--- config.mk ---
export PLATFORM = asap7
export DESIGN_NAME = fxp_op_sequencer
export DESIGN_NICKNAME = d
export VERILOG_FILES = /design/src/rtl/fxp_op_sequencer.sv
export SDC_FILE = /design/constraint.sdc
export NUM_CORES = 1
export LEC_CHECK = 0
export BUFFER_PORTS_ARGS = -buffer_cell BUFx3_ASAP7_75t_R
export CAP_MARGIN = 20
export CORE_ASPECT_RATIO = 0.6
export CORE_MARGIN = 2
export CORE_UTILIZATION = 45
export CORNER = BC
export DETAILED_ROUTE_END_ITERATION = 12
export HOLD_SLACK_MARGIN = 5.0
export PLACE_DENSITY = 0.78
export SYNTH_ARGS = -nofsm -noshare
export SYNTH_HDL_FRONTEND = slang
export SYNTH_SLANG_ARGS = --single-unit
export TNS_END_PERCENT = 5
--- constraint.sdc ---
# times in ps, capacitances in fF
create_clock -name FXP_SEQ_CLOCK_50 -period 220 [get_ports FXP_SEQ_CLOCK_50]
set_clock_uncertainty 15 [all_clocks]
set_input_delay 11 -clock FXP_SEQ_CLOCK_50 [delete_from_list [all_inputs] [get_ports FXP_SEQ_CLOCK_50]]
set_output_delay 11 -clock FXP_SEQ_CLOCK_50 [all_outputs]
set_load 2 [all_outputs]
--- src/rtl/fxp_op_sequencer.sv ---
// -----------------------------------------------------------------------------
// fxp_op_sequencer
//
// Front-end sequencer for the fixed-point arithmetic units. It takes one
// operation request (opcode, A, B) over a valid/ready handshake and registers
// the operands onto the shared unit operand buses.
//   - Add: the adder is combinational, so its result is captured one cycle
//     after the accept.
//   - Multiply/divide: the sequencer waits for the target unit to be idle,
//     pulses its start for one cycle, waits for the unit to go busy and then
//     waits for it to report complete again. The whole exchange is guarded by
//     a cycle timeout.
//   - A divide whose divisor magnitude is zero is answered directly with a
//     saturated result and never reaches the divider.
// The result and a status word are returned over a second valid/ready
// handshake.
//
// Ports
//   FXP_SEQ_CLOCK_50            system clock
//   FXP_SEQ_Reset_InLow         asynchronous reset, active low
//   FXP_SEQ_ReqValid_InHigh     request valid
//   FXP_SEQ_ReqReady_Out        request ready (high only in IDLE)
//   FXP_SEQ_Opcode_BusIn        00 add, 01 mult, 10 div, 11 illegal
//   FXP_SEQ_Aop_BusIn/Bop_BusIn request operands (sign-magnitude)
//   FXP_SEQ_UnitA/UnitB_BusOut  registered operands to adder/mult/div
//   FXP_SEQ_Mult/Div_Start_Out  one-cycle start pulses
//   FXP_SEQ_Mult/Div_Comp_In    unit complete (high = idle/done)
//   FXP_SEQ_Mult/Div_Over_In    unit overflow flag
//   FXP_SEQ_*_Result_BusIn      unit results
//   FXP_SEQ_Result_BusOut       response result
//   FXP_SEQ_Status_BusOut       [0] overflow [1] div-by-zero [2] timeout
//                               [3] illegal opcode
//   FXP_SEQ_RspValid_Out        response valid
//   FXP_SEQ_RspReady_InHigh     response consumer ready
// -----------------------------------------------------------------------------
module fxp_op_sequencer #(
  parameter int DATAWIDTH_N    = 32,
  parameter int FRACTIONAL_Q   = 15,
  parameter int TIMEOUT_CYCLES = 127
) (
  input  logic                   FXP_SEQ_CLOCK_50,
  input  logic                   FXP_SEQ_Reset_InLow,
  input  logic                   FXP_SEQ_ReqValid_InHigh,
  output logic                   FXP_SEQ_ReqReady_Out,
  input  logic [1:0]             FXP_SEQ_Opcode_BusIn,
  input  logic [DATAWIDTH_N-1:0] FXP_SEQ_Aop_BusIn,
  input  logic [DATAWIDTH_N-1:0] FXP_SEQ_Bop_BusIn,
  output logic [DATAWIDTH_N-1:0] FXP_SEQ_UnitA_BusOut,
  output logic [DATAWIDTH_N-1:0] FXP_SEQ_UnitB_BusOut,
  output logic                   FXP_SEQ_Mult_Start_Out,
  output logic                   FXP_SEQ_Div_Start_Out,
  input  logic                   FXP_SEQ_Mult_Comp_In,
  input  logic                   FXP_SEQ_Div_Comp_In,
  input  logic                   FXP_SEQ_Mult_Over_In,
  input  logic                   FXP_SEQ_Div_Over_In,
  input  logic [DATAWIDTH_N-1:0] FXP_SEQ_Add_Result_BusIn,
  input  logic [DATAWIDTH_N-1:0] FXP_SEQ_Mult_Result_BusIn,
  input  logic [DATAWIDTH_N-1:0] FXP_SEQ_Div_Result_BusIn,
  output logic [DATAWIDTH_N-1:0] FXP_SEQ_Result_BusOut,
  output logic [3:0]             FXP_SEQ_Status_BusOut,
  output logic                   FXP_SEQ_RspValid_Out,
  input  logic                   FXP_SEQ_RspReady_InHigh
);

  localparam int CNT_W = (TIMEOUT_CYCLES < 2) ? 1 : $clog2(TIMEOUT_CYCLES + 1);

  localparam logic [1:0] OP_ADD  = 2'b00;
  localparam logic [1:0] OP_MULT = 2'b01;
  localparam logic [1:0] OP_DIV  = 2'b10;

  localparam logic [3:0] ST_DIV_ZERO = 4'b0010;
  localparam logic [3:0] ST_TIMEOUT  = 4'b0100;
  localparam logic [3:0] ST_ILLEGAL  = 4'b1000;

  // The sequencer never interprets the fraction, but a Q that does not fit in
  // the magnitude field means the surrounding units are misconfigured.
  if (FRACTIONAL_Q < 0 || FRACTIONAL_Q > DATAWIDTH_N - 1) begin : g_bad_fractional_q
    $error("fxp_op_sequencer: FRACTIONAL_Q does not fit the magnitude field");
  end

  typedef enum logic [2:0] {
    IDLE,
    ADD_CAP,
    ISSUE,
    WAIT_ACK,
    WAIT_DONE,
    RESP
  } state_t;

  state_t                 state;
  state_t                 state_next;
  logic [1:0]             op;
  logic [CNT_W-1:0]       cnt;
  logic [DATAWIDTH_N-1:0] unit_a;
  logic [DATAWIDTH_N-1:0] unit_b;
  logic [DATAWIDTH_N-1:0] result;
  logic [3:0]             status;

  logic                   accept;
  logic                   div_zero;
  logic                   is_div;
  logic                   tgt_comp;
  logic                   tgt_over;
  logic [DATAWIDTH_N-1:0] tgt_result;
  logic                   in_unit_wait;
  logic                   timed_out;

  // Only IDLE offers ReqReady, so a valid request in IDLE is an accept.
  assign accept   = (state == IDLE) && FXP_SEQ_ReqValid_InHigh;
  // Sign-magnitude: +0 and -0 both count as a zero divisor.
  assign div_zero = (FXP_SEQ_Bop_BusIn[DATAWIDTH_N-2:0] == '0);

  // Only multiply and divide reach the unit states, so the latched opcode
  // alone selects which unit's handshake is observed.
  assign is_div     = (op == OP_DIV);
  assign tgt_comp   = is_div ? FXP_SEQ_Div_Comp_In       : FXP_SEQ_Mult_Comp_In;
  assign tgt_over   = is_div ? FXP_SEQ_Div_Over_In       : FXP_SEQ_Mult_Over_In;
  assign tgt_result = is_div ? FXP_SEQ_Div_Result_BusIn  : FXP_SEQ_Mult_Result_BusIn;

  assign in_unit_wait = (state == ISSUE) || (state == WAIT_ACK) || (state == WAIT_DONE);
  assign timed_out    = in_unit_wait && (cnt == CNT_W'(TIMEOUT_CYCLES));

  assign FXP_SEQ_UnitA_BusOut  = unit_a;
  assign FXP_SEQ_UnitB_BusOut  = unit_b;
  assign FXP_SEQ_Result_BusOut = result;
  assign FXP_SEQ_Status_BusOut = status;

  // State register.
  always_ff @(posedge FXP_SEQ_CLOCK_50 or negedge FXP_SEQ_Reset_InLow) begin
    if (!FXP_SEQ_Reset_InLow) begin
      state <= IDLE;
    end else begin
      state <= state_next;
    end
  end

  // Next-state logic. A timeout wins over any unit handshake seen in the same
  // cycle.
  always_comb begin
    state_next = state;
    case (state)
      IDLE: begin
        if (FXP_SEQ_ReqValid_InHigh) begin
          case (FXP_SEQ_Opcode_BusIn)
            OP_ADD:  state_next = ADD_CAP;
            OP_MULT: state_next = ISSUE;
            OP_DIV:  state_next = div_zero ? RESP : ISSUE;
            default: state_next = RESP;
          endcase
        end
      end
      ADD_CAP: state_next = RESP;
      ISSUE: begin
        if (timed_out)     state_next = RESP;
        else if (tgt_comp) state_next = WAIT_ACK;
      end
      WAIT_ACK: begin
        if (timed_out)      state_next = RESP;
        else if (!tgt_comp) state_next = WAIT_DONE;
      end
      WAIT_DONE: begin
        if (timed_out)     state_next = RESP;
        else if (tgt_comp) state_next = RESP;
      end
      RESP: begin
        if (FXP_SEQ_RspReady_InHigh) state_next = IDLE;
      end
      default: state_next = IDLE;
    endcase
  end

  // Handshake outputs. The start pulse is issued only in the ISSUE cycle where
  // the unit reports idle; ISSUE is left on that same edge, so it lasts
  // exactly one cycle.
  always_comb begin
    FXP_SEQ_ReqReady_Out   = 1'b0;
    FXP_SEQ_RspValid_Out   = 1'b0;
    FXP_SEQ_Mult_Start_Out = 1'b0;
    FXP_SEQ_Div_Start_Out  = 1'b0;
    case (state)
      IDLE: FXP_SEQ_ReqReady_Out = 1'b1;
      ISSUE: begin
        if (!timed_out && tgt_comp) begin
          if (is_div) FXP_SEQ_Div_Start_Out  = 1'b1;
          else        FXP_SEQ_Mult_Start_Out = 1'b1;
        end
      end
      RESP: FXP_SEQ_RspValid_Out = 1'b1;
      default: ;
    endcase
  end

  // Datapath: operand latch, timeout counter, result and status. Responses
  // decided at accept time (illegal opcode, zero divisor) are written here
  // directly so RESP can present them on the following cycle. Result and
  // status are otherwise untouched, which keeps them stable while RESP waits
  // for the consumer.
  always_ff @(posedge FXP_SEQ_CLOCK_50 or negedge FXP_SEQ_Reset_InLow) begin
    if (!FXP_SEQ_Reset_InLow) begin
      unit_a <= '0;
      unit_b <= '0;
      op     <= OP_ADD;
      cnt    <= '0;
      result <= '0;
      status <= '0;
    end else begin
      if (accept) begin
        unit_a <= FXP_SEQ_Aop_BusIn;
        unit_b <= FXP_SEQ_Bop_BusIn;
        op     <= FXP_SEQ_Opcode_BusIn;
        cnt    <= '0;
        if (FXP_SEQ_Opcode_BusIn == 2'b11) begin
          result <= '0;
          status <= ST_ILLEGAL;
        end else if (FXP_SEQ_Opcode_BusIn == OP_DIV && div_zero) begin
          result <= {FXP_SEQ_Aop_BusIn[DATAWIDTH_N-1], {(DATAWIDTH_N-1){1'b1}}};
          status <= ST_DIV_ZERO;
        end
      end else if (in_unit_wait) begin
        cnt <= cnt + CNT_W'(1);
        if (timed_out) begin
          result <= '0;
          status <= ST_TIMEOUT;
        end else if (state == WAIT_DONE && tgt_comp) begin
          result <= tgt_result;
          status <= {3'b000, tgt_over};
        end
      end else if (state == ADD_CAP) begin
        result <= FXP_SEQ_Add_Result_BusIn;
        status <= '0;
      end
    end
  end

endmodule
--- asap7_excerpts/config.mk ---
# Excerpt of asap7/config.mk
# A value set with ?= is a default, which the design's own settings replace.
export DONT_USE_CELLS          = *x1p*_ASAP7* *xp*_ASAP7*
export DONT_USE_CELLS          += SDF* ICG*
export IO_PLACER_H             ?= M4
export IO_PLACER_V             ?= M5
export PLACE_DENSITY ?= 0.60
export MIN_ROUTING_LAYER       ?= M2
export MIN_CLK_ROUTING_LAYER   ?= M4
export MAX_ROUTING_LAYER       ?= M7
--- asap7_excerpts/tech.lef ---
# Excerpt of asap7/lef/asap7_tech_1x_201209.lef
LAYER M2
  TYPE ROUTING ;
  DIRECTION HORIZONTAL ;
  WIDTH 0.018 ;
  PITCH 0.045 0.036 ;
END M2
LAYER M3
  TYPE ROUTING ;
  DIRECTION VERTICAL ;
  PITCH 0.036 ;
  WIDTH 0.018 ;
END M3
LAYER M4
  TYPE ROUTING ;
  DIRECTION HORIZONTAL ;
  PITCH 0.048 ;
  WIDTH 0.024 ;
END M4
LAYER M5
  TYPE ROUTING ;
  DIRECTION VERTICAL ;
  PITCH 0.048 ;
  WIDTH 0.024 ;
END M5
LAYER M6
  TYPE ROUTING ;
  DIRECTION HORIZONTAL ;
  PITCH 0.064 ;
  WIDTH 0.032 ;
END M6
LAYER M7
  TYPE ROUTING ;
  DIRECTION VERTICAL ;
  PITCH 0.064 ;
  WIDTH 0.032 ;
  TYPE ROUTING ;
  DIRECTION VERTICAL ;
END M7
# Excerpt of asap7/lef/asap7sc7p5t_28_R_1x_220121a.lef
SITE asap7sc7p5t
  CLASS CORE ;
  SIZE 0.054 BY 0.270 ;
END asap7sc7p5t
--- asap7_excerpts/setRC.tcl ---
# Excerpt of asap7/setRC.tcl
# kohm/um and fF/um, for estimates until the routed wires are extracted.
set_layer_rc -layer M2 -resistance 4.62311E-02 -capacitance 1.84542E-01
set_layer_rc -layer M3 -resistance 3.63251E-02 -capacitance 1.53955E-01
set_layer_rc -layer M4 -resistance 2.03083E-02 -capacitance 1.89434E-01
set_layer_rc -layer M5 -resistance 1.93005E-02 -capacitance 1.71593E-01
set_layer_rc -layer M6 -resistance 1.18619E-02 -capacitance 1.76146E-01
set_layer_rc -layer M7 -resistance 1.25311E-02 -capacitance 1.47030E-01
set_wire_rc -signal -resistance 3.23151E-02 -capacitance 1.73323E-01
set_wire_rc -clock -resistance 5.13971E-02 -capacitance 1.44549E-01
--- asap7_excerpts/cells.lib ---
/* Excerpt of the cell library that the flow read, with its values unchanged. It holds, for a
   selection of cell families, the type with the most total area after synthesis. It also covers
   part of the worst setup path after layout. Some of that path's arcs have their delay table, with
   only the index points near the path's slews and loads. Of an arc's conditions, only those that
   set its delay on the path are kept. All files have the units and conditions of the first.
   Everything else is left out. */
/* asap7/lib/NLDM/asap7sc7p5t_AO_RVT_FF_nldm_211120.lib.gz */
library (asap7sc7p5t_AO_RVT_FF_nldm_211120) {
  delay_model : table_lookup;
  capacitive_load_unit (1,ff);
  leakage_power_unit : "1pW";
  time_unit : "1ps";
  voltage_unit : "1V";
  nom_temperature : 0;
  nom_voltage : 0.77;
  operating_conditions (PVT_0P77V_0C) {
    process : 1;
    temperature : 0;
    voltage : 0.77;
  }
  lu_table_template (delay_template_7x7_x1) {
    variable_1 : input_net_transition;
    variable_2 : total_output_net_capacitance;
  }
  cell (AO21x2_ASAP7_75t_R) {
    area : 0.10206;
    pin (Y) {
      direction : output;
      function : "(A1 * A2) + (B)";
      timing () {
        related_pin : "B";
        timing_sense : positive_unate;
        timing_type : combinational;
        when : "(!A1 * A2)";
        cell_rise (delay_template_7x7_x1) {
          index_1 ("5, 10, 20");
          index_2 ("1.44, 2.88, 5.76");
          values ( \
            "11.8225, 14.0856, 18.1421", \
            "13.3961, 15.6574, 19.7166", \
            "15.9764, 18.2653, 22.3374" \
          );
        }
      }
    }
    pin (A1) {
      direction : input;
      capacitance : 0.619635;
    }
    pin (A2) {
      direction : input;
      capacitance : 0.635558;
    }
    pin (B) {
      direction : input;
      capacitance : 0.635811;
    }
  }
  cell (AOI22x1_ASAP7_75t_R) {
    area : 0.1458;
    leakage_power () {
      value : 122.703;
    }
    pin (Y) {
      direction : output;
      function : "(!A1 * !B1) + (!A1 * !B2) + (!A2 * !B1) + (!A2 * !B2)";
    }
    pin (A1) {
      direction : input;
      capacitance : 1.19891;
    }
    pin (A2) {
      direction : input;
      capacitance : 1.33496;
    }
    pin (B1) {
      direction : input;
      capacitance : 1.10319;
    }
    pin (B2) {
      direction : input;
      capacitance : 1.24856;
    }
  }
}
/* asap7/lib/NLDM/asap7sc7p5t_INVBUF_RVT_FF_nldm_220122.lib.gz */
library (asap7sc7p5t_INVBUF_RVT_FF_nldm_211120) {
  lu_table_template (delay_template_7x7_x1) {
    variable_1 : input_net_transition;
    variable_2 : total_output_net_capacitance;
  }
  cell (BUFx2_ASAP7_75t_R) {
    area : 0.0729;
    leakage_power () {
      value : 86.9786;
    }
    pin (Y) {
      direction : output;
      function : "A";
    }
    pin (A) {
      direction : input;
      capacitance : 0.577042;
    }
  }
  cell (BUFx3_ASAP7_75t_R) {
    area : 0.08748;
    pin (Y) {
      direction : output;
      function : "A";
      timing () {
        related_pin : "A";
        timing_sense : positive_unate;
        timing_type : combinational;
        cell_fall (delay_template_7x7_x1) {
          index_1 ("10, 20, 40");
          index_2 ("1.44, 2.88");
          values ( \
            "13.7892, 15.4008", \
            "16.8735, 18.4813", \
            "21.4569, 23.1935" \
          );
        }
      }
    }
    pin (A) {
      direction : input;
      capacitance : 0.693513;
    }
  }
  cell (INVx1_ASAP7_75t_R) {
    area : 0.04374;
    leakage_power () {
      value : 32.6162;
    }
    pin (Y) {
      direction : output;
      function : "!A";
    }
    pin (A) {
      direction : input;
      capacitance : 0.683716;
    }
  }
}
/* asap7/lib/NLDM/asap7sc7p5t_SIMPLE_RVT_FF_nldm_211120.lib.gz */
library (asap7sc7p5t_SIMPLE_RVT_FF_nldm_250407) {
  lu_table_template (delay_template_7x7) {
    variable_1 : input_net_transition;
    variable_2 : total_output_net_capacitance;
  }
  cell (AND3x1_ASAP7_75t_R) {
    area : 0.08748;
    cell_leakage_power : 64.4823;
    leakage_power () {
      value : 64.4823;
    }
    pin (Y) {
      direction : output;
      function : "(A * B * C)";
    }
    pin (A) {
      direction : input;
      capacitance : 0.653322;
    }
    pin (B) {
      direction : input;
      capacitance : 0.612447;
    }
    pin (C) {
      direction : input;
      capacitance : 0.645417;
    }
  }
  cell (NAND2x2_ASAP7_75t_R) {
    area : 0.1458;
    pin (Y) {
      direction : output;
      function : "(!A) + (!B)";
      timing () {
        related_pin : "B";
        timing_sense : negative_unate;
        timing_type : combinational;
        cell_fall (delay_template_7x7) {
          index_1 ("10, 20, 40");
          index_2 ("5.76, 11.52, 23.04");
          values ( \
            "11.2237, 17.1119, 28.8092", \
            "13.9841, 20.1783, 31.9038", \
            "17.5801, 25.558, 38.0818" \
          );
        }
      }
    }
    pin (A) {
      direction : input;
      capacitance : 2.09909;
    }
    pin (B) {
      direction : input;
      capacitance : 2.22176;
    }
  }
  cell (OR4x1_ASAP7_75t_R) {
    area : 0.10206;
    pin (Y) {
      direction : output;
      function : "(A) + (B) + (C) + (D)";
      timing () {
        related_pin : "C";
        timing_sense : positive_unate;
        timing_type : combinational;
        cell_fall (delay_template_7x7) {
          index_1 ("10, 20, 40");
          index_2 ("1.44, 2.88");
          values ( \
            "28.7735, 33.4832", \
            "30.5369, 35.2469", \
            "33.6204, 38.3894" \
          );
        }
      }
    }
    pin (A) {
      direction : input;
      capacitance : 0.65693;
    }
    pin (B) {
      direction : input;
      capacitance : 0.613645;
    }
    pin (C) {
      direction : input;
      capacitance : 0.612334;
    }
    pin (D) {
      direction : input;
      capacitance : 0.630443;
    }
  }
}
/* asap7/lib/NLDM/asap7sc7p5t_SEQ_RVT_FF_nldm_220123.lib */
library (asap7sc7p5t_SEQ_RVT_FF_nldm_220123) {
  cell (DFFASRHQNx1_ASAP7_75t_R) {
    area : 0.37908;
    leakage_power () {
      value : 190.671;
    }
    pin (QN) {
      direction : output;
      function : "IQN";
    }
    pin (CLK) {
      direction : input;
      capacitance : 0.503152;
    }
    pin (D) {
      direction : input;
      capacitance : 0.623429;
    }
    pin (RESETN) {
      direction : input;
      capacitance : 0.802909;
    }
    pin (SETN) {
      direction : input;
      capacitance : 1.16446;
    }
    ff (IQN,IQNN) {
      clear : "!SETN";
      clocked_on : "CLK";
      next_state : "!D";
      preset : "!RESETN";
    }
  }
}
Word-level counts from Yosys, hierarchy flattened
Cells that the tools add are included.
{ "word_totals": {"regBits": 112, "elab_cells": 78} }
{ "op_classes": {"mux": 38, "n_reduce_logical": 15, "add_sub_neg": 1, "n_eq_ne": 17} }
{ "op_table": {"columns": ["op", "n"], "rows": [
  ["$mux 32", 8],
  ["$logic_not 31->1", 1],
  ["$mux 4", 7],
  ["$mux 3", 9],
  ["$pmux 3 s6", 1],
  ["$mux 7", 2],
  ["$mux 1", 10],
  ["$ne 3x3->1 const B", 3],
  ["$pmux 3 s3", 1],
  ["$add 7x1->7 const B", 1],
  ["$eq 7x7->1 const B", 1],
  ["$eq 2x2->1 const B", 3],
  ["$eq 3x2->1 const B", 2],
  ["$eq 3x3->1 const B", 2],
  ["$logic_and 1x1->1", 5],
  ["$reduce_and 5->1", 1],
  ["$ne 2x2->1 const B", 2],
  ["$ne 4x2->1 const B", 1],
  ["$eq 3x1->1 const B", 1],
  ["$logic_not 3->1", 1],
  ["$ne 3x1->1 const B", 1],
  ["$reduce_and 3->1", 1],
  ["$reduce_bool 3->1", 1],
  ["$eq 2x1->1 const B", 1],
  ["4 further kinds", 5]
]} }

Longest topological paths before layout
{ "logic_depth": {"word_depth": 8, "mapped_depth": 10, "ltp_nobuf": 8} }

Worst setup path after synthesis
OpenSTA, ideal clock, no wires.
{ "synth_timing": {"kind": "flip-flop to flip-flop", "startpoint": "register state[0]", "endpoint": "register result[28] (netlist: FXP_SEQ_Result_BusOut[28])", "n_path_buf": 1, "setup_slack_ps": -12.9, "stages_incl_launch_ff": 10, "setup_ps": 15.2, "t_arrival_ps": 202.7, "required_ps": 189.8, "path_cell_list": "DFFASRHQNx1 NAND2x2 OR2x2 INVx2 NAND2x2 NOR2x2 NAND2x2 NAND2x2 BUFx12f AOI22x1"} }
{ "synth_between": {"elab_chain_len": 7} }
{ "synth_lines": {"columns": ["element", "line", "source"], "rows": [
  ["start, declared", "90", "state_t state;"],
  ["start signal, assigned", "133", "state <= state_next;"],
  ["$eq 3x2->1", "120", "assign in_unit_wait = (state == ISSUE) || (state == WAIT_ACK) || (state == WAIT_DONE);"],
  ["$logic_or 1x1->1 (2 in a row)", "120", null],
  ["$logic_and 1x1->1", "121", "assign timed_out = in_unit_wait && (cnt == CNT_W'(TIMEOUT_CYCLES));"],
  ["$mux 32", "221", "if (timed_out) begin"],
  ["$mux 32", "219", "end else if (in_unit_wait) begin"],
  ["$mux 32", "207", "if (accept) begin"],
  ["end signal, assigned", "216", "result <= {FXP_SEQ_Aop_BusIn[DATAWIDTH_N-1], {(DATAWIDTH_N-1){1'b1}}};"],
  ["end signal, assigned", "225", "result <= tgt_result;"],
  ["end signal, assigned", "229", "result <= FXP_SEQ_Add_Result_BusIn;"],
  ["end, declared", "96", "logic [DATAWIDTH_N-1:0] result;"]
]} }
Several ways; a longest one is shown, not always the timed one.
A chain may end at the register's enable or synchronous reset.

Worst setup path in the final report
{ "layout_timing": {"startpoint": "register cnt[2]", "endpoint": "register result[2] (netlist: FXP_SEQ_Result_BusOut[2])"} }
{ "layout_between": {"elab_chain_len": 5} }
{ "layout_lines": {"columns": ["element", "line", "source"], "rows": [
  ["start, declared", "93", "logic [CNT_W-1:0] cnt;"],
  ["start signal, assigned", "220", "cnt <= cnt + CNT_W'(1);"],
  ["$eq 7x7->1 (*)", "121", null],
  ["$logic_and 1x1->1 (*)", "121", null],
  ["$mux 32", "221", null],
  ["$mux 32", "219", null],
  ["$mux 32", "207", null]
]} }
Mark *: on every way between the ends. The rest lies on a longest branch, timed or not.

Use of the excerpt's cells after synthesis
{ "synth_cell_usage": {"columns": ["cell", "n", "total_area_um2"], "rows": [
  ["DFFASRHQNx1", 112, 42.457],
  ["AOI22x1", 65, 9.477],
  ["AND3x1", 106, 9.273],
  ["INVx1", 111, 4.855],
  ["BUFx2", 41, 2.989],
  ["OR4x1", 13, 1.327],
  ["NAND2x2", 4, 0.583],
  ["AO21x2", 2, 0.204],
  ["BUFx3", 2, 0.175],
  ["types not in the excerpt (23)", 178, 17.525],
  ["all cells", 634, 88.865]
]} }

Worst setup path after layout, arc by arc
With extracted wires. A load is pins plus wire; the timer also models wire resistance, so a delay can differ from the table's value at that load.
{ "layout_path_start": {"kind": "flip-flop to flip-flop", "launch_clock_arrival_ps": 51.5} }
{ "layout_path_arcs": {"columns": ["cell", "arc", "edges", "wire_delay_in_ps", "input_transition_ps", "load_cap_fF", "cell_delay_ps", "t_out_ps"], "rows": [
  ["DFFASRHQNx1", "CLK->QN", "rise->fall", 0.0, 26.0, 2.14, 49.0, 100.5],
  ["OR4x1", "C->Y", "fall->fall", 0.2, 23.5, 2.32, 33.9, 134.6],
  ["BUFx3", "A->Y", "fall->fall", 0.1, 18.6, 2.51, 17.5, 152.2],
  ["NOR2x2", "B->Y", "fall->rise", 0.3, 8.1, 1.57, 7.1, 159.6],
  ["AO21x2", "B->Y", "rise->rise", 0.1, 8.7, 3.43, 15.8, 175.5],
  ["OA21x2", "A1->Y", "rise->rise", 0.5, 15.1, 3.93, 22.7, 198.7],
  ["NAND2x2", "B->Y", "rise->fall", 0.4, 16.4, 10.24, 16.8, 215.8],
  ["BUFx6f", "A->Y", "fall->fall", 2.4, 29.9, 9.75, 21.7, 239.9],
  ["AOI22x1", "A1->Y", "fall->rise", 1.4, 13.9, 1.15, 12.7, 254.0]
]} }
{ "layout_path_end": {"t_arrival_ps": 254.2, "required_ps": 243.5, "setup_slack_ps": -10.7} }

==> metrics.cfg <==
[synthesis]
synth-xor-area-share_pct=1.08
yosys_warnings=1
synth_comb_area_leader=compound AO/OA/AOI/OAI gates
avgSynthCellArea_sq_um=0.140
yosysSeqAreaShare_pct=47.8
ys_types=32
syn_inst=634
async_flop_share_pct=100
syn_area_sq_um=88.9
synth_simple_gate_area_share_pct=16.9
synth_ff_type=DFFASRHQNx1
synth_seq_cells=112
synth_compound_area_share_pct=23.9
synthAdderAreaFrac_pct=0

[clock_network]
cts_root_buf=BUFx4
cts_max_level=3
cts_tree=done
cts_buffers=9
cts.sinks=112
clk_pin_slew_ps=26
clk_path_buf_depth=2
clk_latency_ps=52

[finish]
design_area_sq_um=162
drive_gt1_share_pct=58.0
multi_input_area_sq_um=37.4
diodes=0
utilization_pct=85.5
seqCellArea_sq_um=42.5
syn_to_final_growth_pct=82.7
finalNetCount=1716
fillers=719

[route]
wl_m4_microns=718
dr.pass1.iters=4
detail_route.wl_per_cell_microns=2.54
wirelength_m2_microns=1160
m3_length_microns=1970
viasPerCell=6.89
wirelength_microns=4140
drc=0
drt_iter0_drc=266
ant_nets=0
vias=11200

[global_route]
track_usage_pct=11.5
grt_max_degree=74
grt_pass1_wl_microns=4830
first_global_vias=8521
grt-ovfl-total=0

[die]
fp.dieH_microns=14.9
rows=39
initial_utilization_pct=46.8
die_x_microns=22.1
ioPinCount=274
design.core.area_sq_um=190
fp.dieArea_sq_um=330

[setup_path]
crit_chain=OR4x1 -> BUFx3 -> NOR2x2 -> AO21x2 -> OA21x2 -> NAND2x2 -> BUFx6f -> AOI22x1
critPathRequiredTime_ps=243
crit_arrival_ps=254
path_max_fanout=7
max_stage_delay_ps=49
end_kind=register
worst_path_max_delay_cell=DFFASRHQNx1
r2r_setup_slack_ps=-11
critPathKind=register to register
critPathLaunchType=register

[placement]
io_buffer_count=273
dp.final_hpwl_microns=2250
place_area_sq_um=121
gp_congestion=0.594

[timing]
fin_crit_sh_pct=105
slew_violations=0
max_slew.worst_pin.slew_ps=121
fmax_ghz=4.33
max_slew_margin_pct=62.1
worst_slack_ps=-10.7
setup_viol_count_final=56
hold_ws_ps=-19.2
rsz0062_at_grt=yes
tns_ps=-335
min_period_ps=231
hold_violations=35

[pwr]
p_leak_nw=88.8
power_mw=5.83
power_per_cell_area_nw_per_um2=35900
peakVddDrop_mv=14.8

[min_path]
hold_path.class=input pin to register

[run_status]
violations=hold timing, setup timing
status=finished, violations left

[run]
drv_cap=0

-- sequential cells by signal (all words and copies together) (netlist names) --
name,cells
op,2
FXP_SEQ_Status_BusOut,4
FXP_SEQ_UnitA_BusOut,32
FXP_SEQ_Result_BusOut,32
cnt,7
FXP_SEQ_UnitB_BusOut,32
state,3
-- layout make-up --
| type | count | area share, % |
|---|---|---|
| clock buffer | 9 | 0.566 |
| clock inverter | 7 | 0.997 |
| inverter | 112 | 3.08 |
| multi-input combinational | 361 | 23.0 |
| sequential | 112 | 26.2 |
| tap | 78 | 1.40 |
| tie | 112 | 3.02 |
| timing repair buffer | 838 | 41.7 |
-- stage by stage --
step | hold slack, ps | cells | worst slack [ps]
finish | -19.2 | 1629 | -10.7
global route | -21.5 | 1629 | -13.6
CTS | -38.3 | 1351 | -3.73
detailed placement | 3.72 | 1101 | -0.879
global placement | 3.65 | 1101 | 2.41
floorplan | -20.9 | 745 | -3.99
-- placed cells by master (no fill, tap or decap), drive strengths merged, types with 2 or more instances in the layout --
cell type / netlist / final
OR2: 3 / 3
TIEHI: 1 / 112
DFFASRHQN: 112 / 112
OAI21: 6 / 6
XNOR2: 2 / 2
OR5: 6 / 6
AND3: 106 / 106
BUF: 48 / 847
AND2: 11 / 11
NOR2: 8 / 8
OR4: 14 / 14
INV: 112 / 115
NAND2: 9 / 9
AOI22: 65 / 65
OR3: 4 / 4
OA211: 2 / 2
CKINVDC: 0 / 4
XOR2: 4 / 4
OA21: 7 / 7
AO21: 109 / 109
-- cells in the mapped netlist, types with 3 or more instances --
cell,instances,share of area [%]
BUFx12f,3,0.89
DFFASRHQNx1,112,48
AO21x1,107,11
NAND2x2,4,0.66
BUFx2,41,3.4
OR4x1,13,1.5
OR3x1,4,0.39
OR5x1,6,0.79
AND2x2,11,1.1
INVx1,111,5.5
NOR2x1,5,0.49
AOI22x1,65,11
OA21x2,7,0.80
OAI21x1,6,0.79
NOR2x2,3,0.49
XOR2x2,4,0.72
OR2x2,3,0.30
NAND2x1,5,0.49
AND3x1,106,10
-- report_power, final --
part           switching (mW)  internal (mW)  leakage (nW)
Clock                   0.300          0.132          1.36
Sequential              0.202           1.26          12.8
Combinational            1.98           1.95          74.7
Total                    2.48           3.34          88.8
-- timing repair --
item,CTS,global route
endpoints found under the setup margin,26,80
hold buffers,227,273
setup buffers,6,5
gates cloned,2,1
endpoints found under the hold margin,222,71
gates resized for setup,13,9
pin swaps,28,26
-- worst max-delay path, delay by kind of cell (launching register included) --
family,cells,cell delay [ps]
simple gates,3,58
buf+inv,2,39
compound gates,3,51
flops,1,49
-- layer usage --
metal	share of wire [%]	up-vias	GRT usage [%]
M1	-	3880	-
M2	28	5761	26.2
M3	48	1361	20.7
M4	17	220	5.23
M5	6.7	2	5.02
M6	0.024	0	0
M7	0	-	0
-- worst paths after layout --
kind,from,endpoint,cells past startpoint
setup / recovery,cnt[2],FXP_SEQ_Result_BusOut[2],8
min in group asynchronous,FXP_SEQ_Reset_InLow,FXP_SEQ_UnitA_BusOut[6],6
hold reg to reg,FXP_SEQ_Result_BusOut[6],FXP_SEQ_Result_BusOut[6],1
max in group asynchronous,FXP_SEQ_Reset_InLow,FXP_SEQ_Result_BusOut[31],7
hold / removal,FXP_SEQ_Div_Result_BusIn[4],FXP_SEQ_Result_BusOut[4],5
setup reg to reg,cnt[2],FXP_SEQ_Result_BusOut[2],8
-- logic make-up (layout without fill, tap and decap cells) --
kind of cell / Yosys count / count (layout)
simple gates: 162 / 162
flops: 112 / 112
other cells: 1 / 112
xor+xnor: 6 / 6
compound gates: 193 / 193
buf+inv: 160 / 966
No activity file was read; power rests on OpenSTA's default activity.
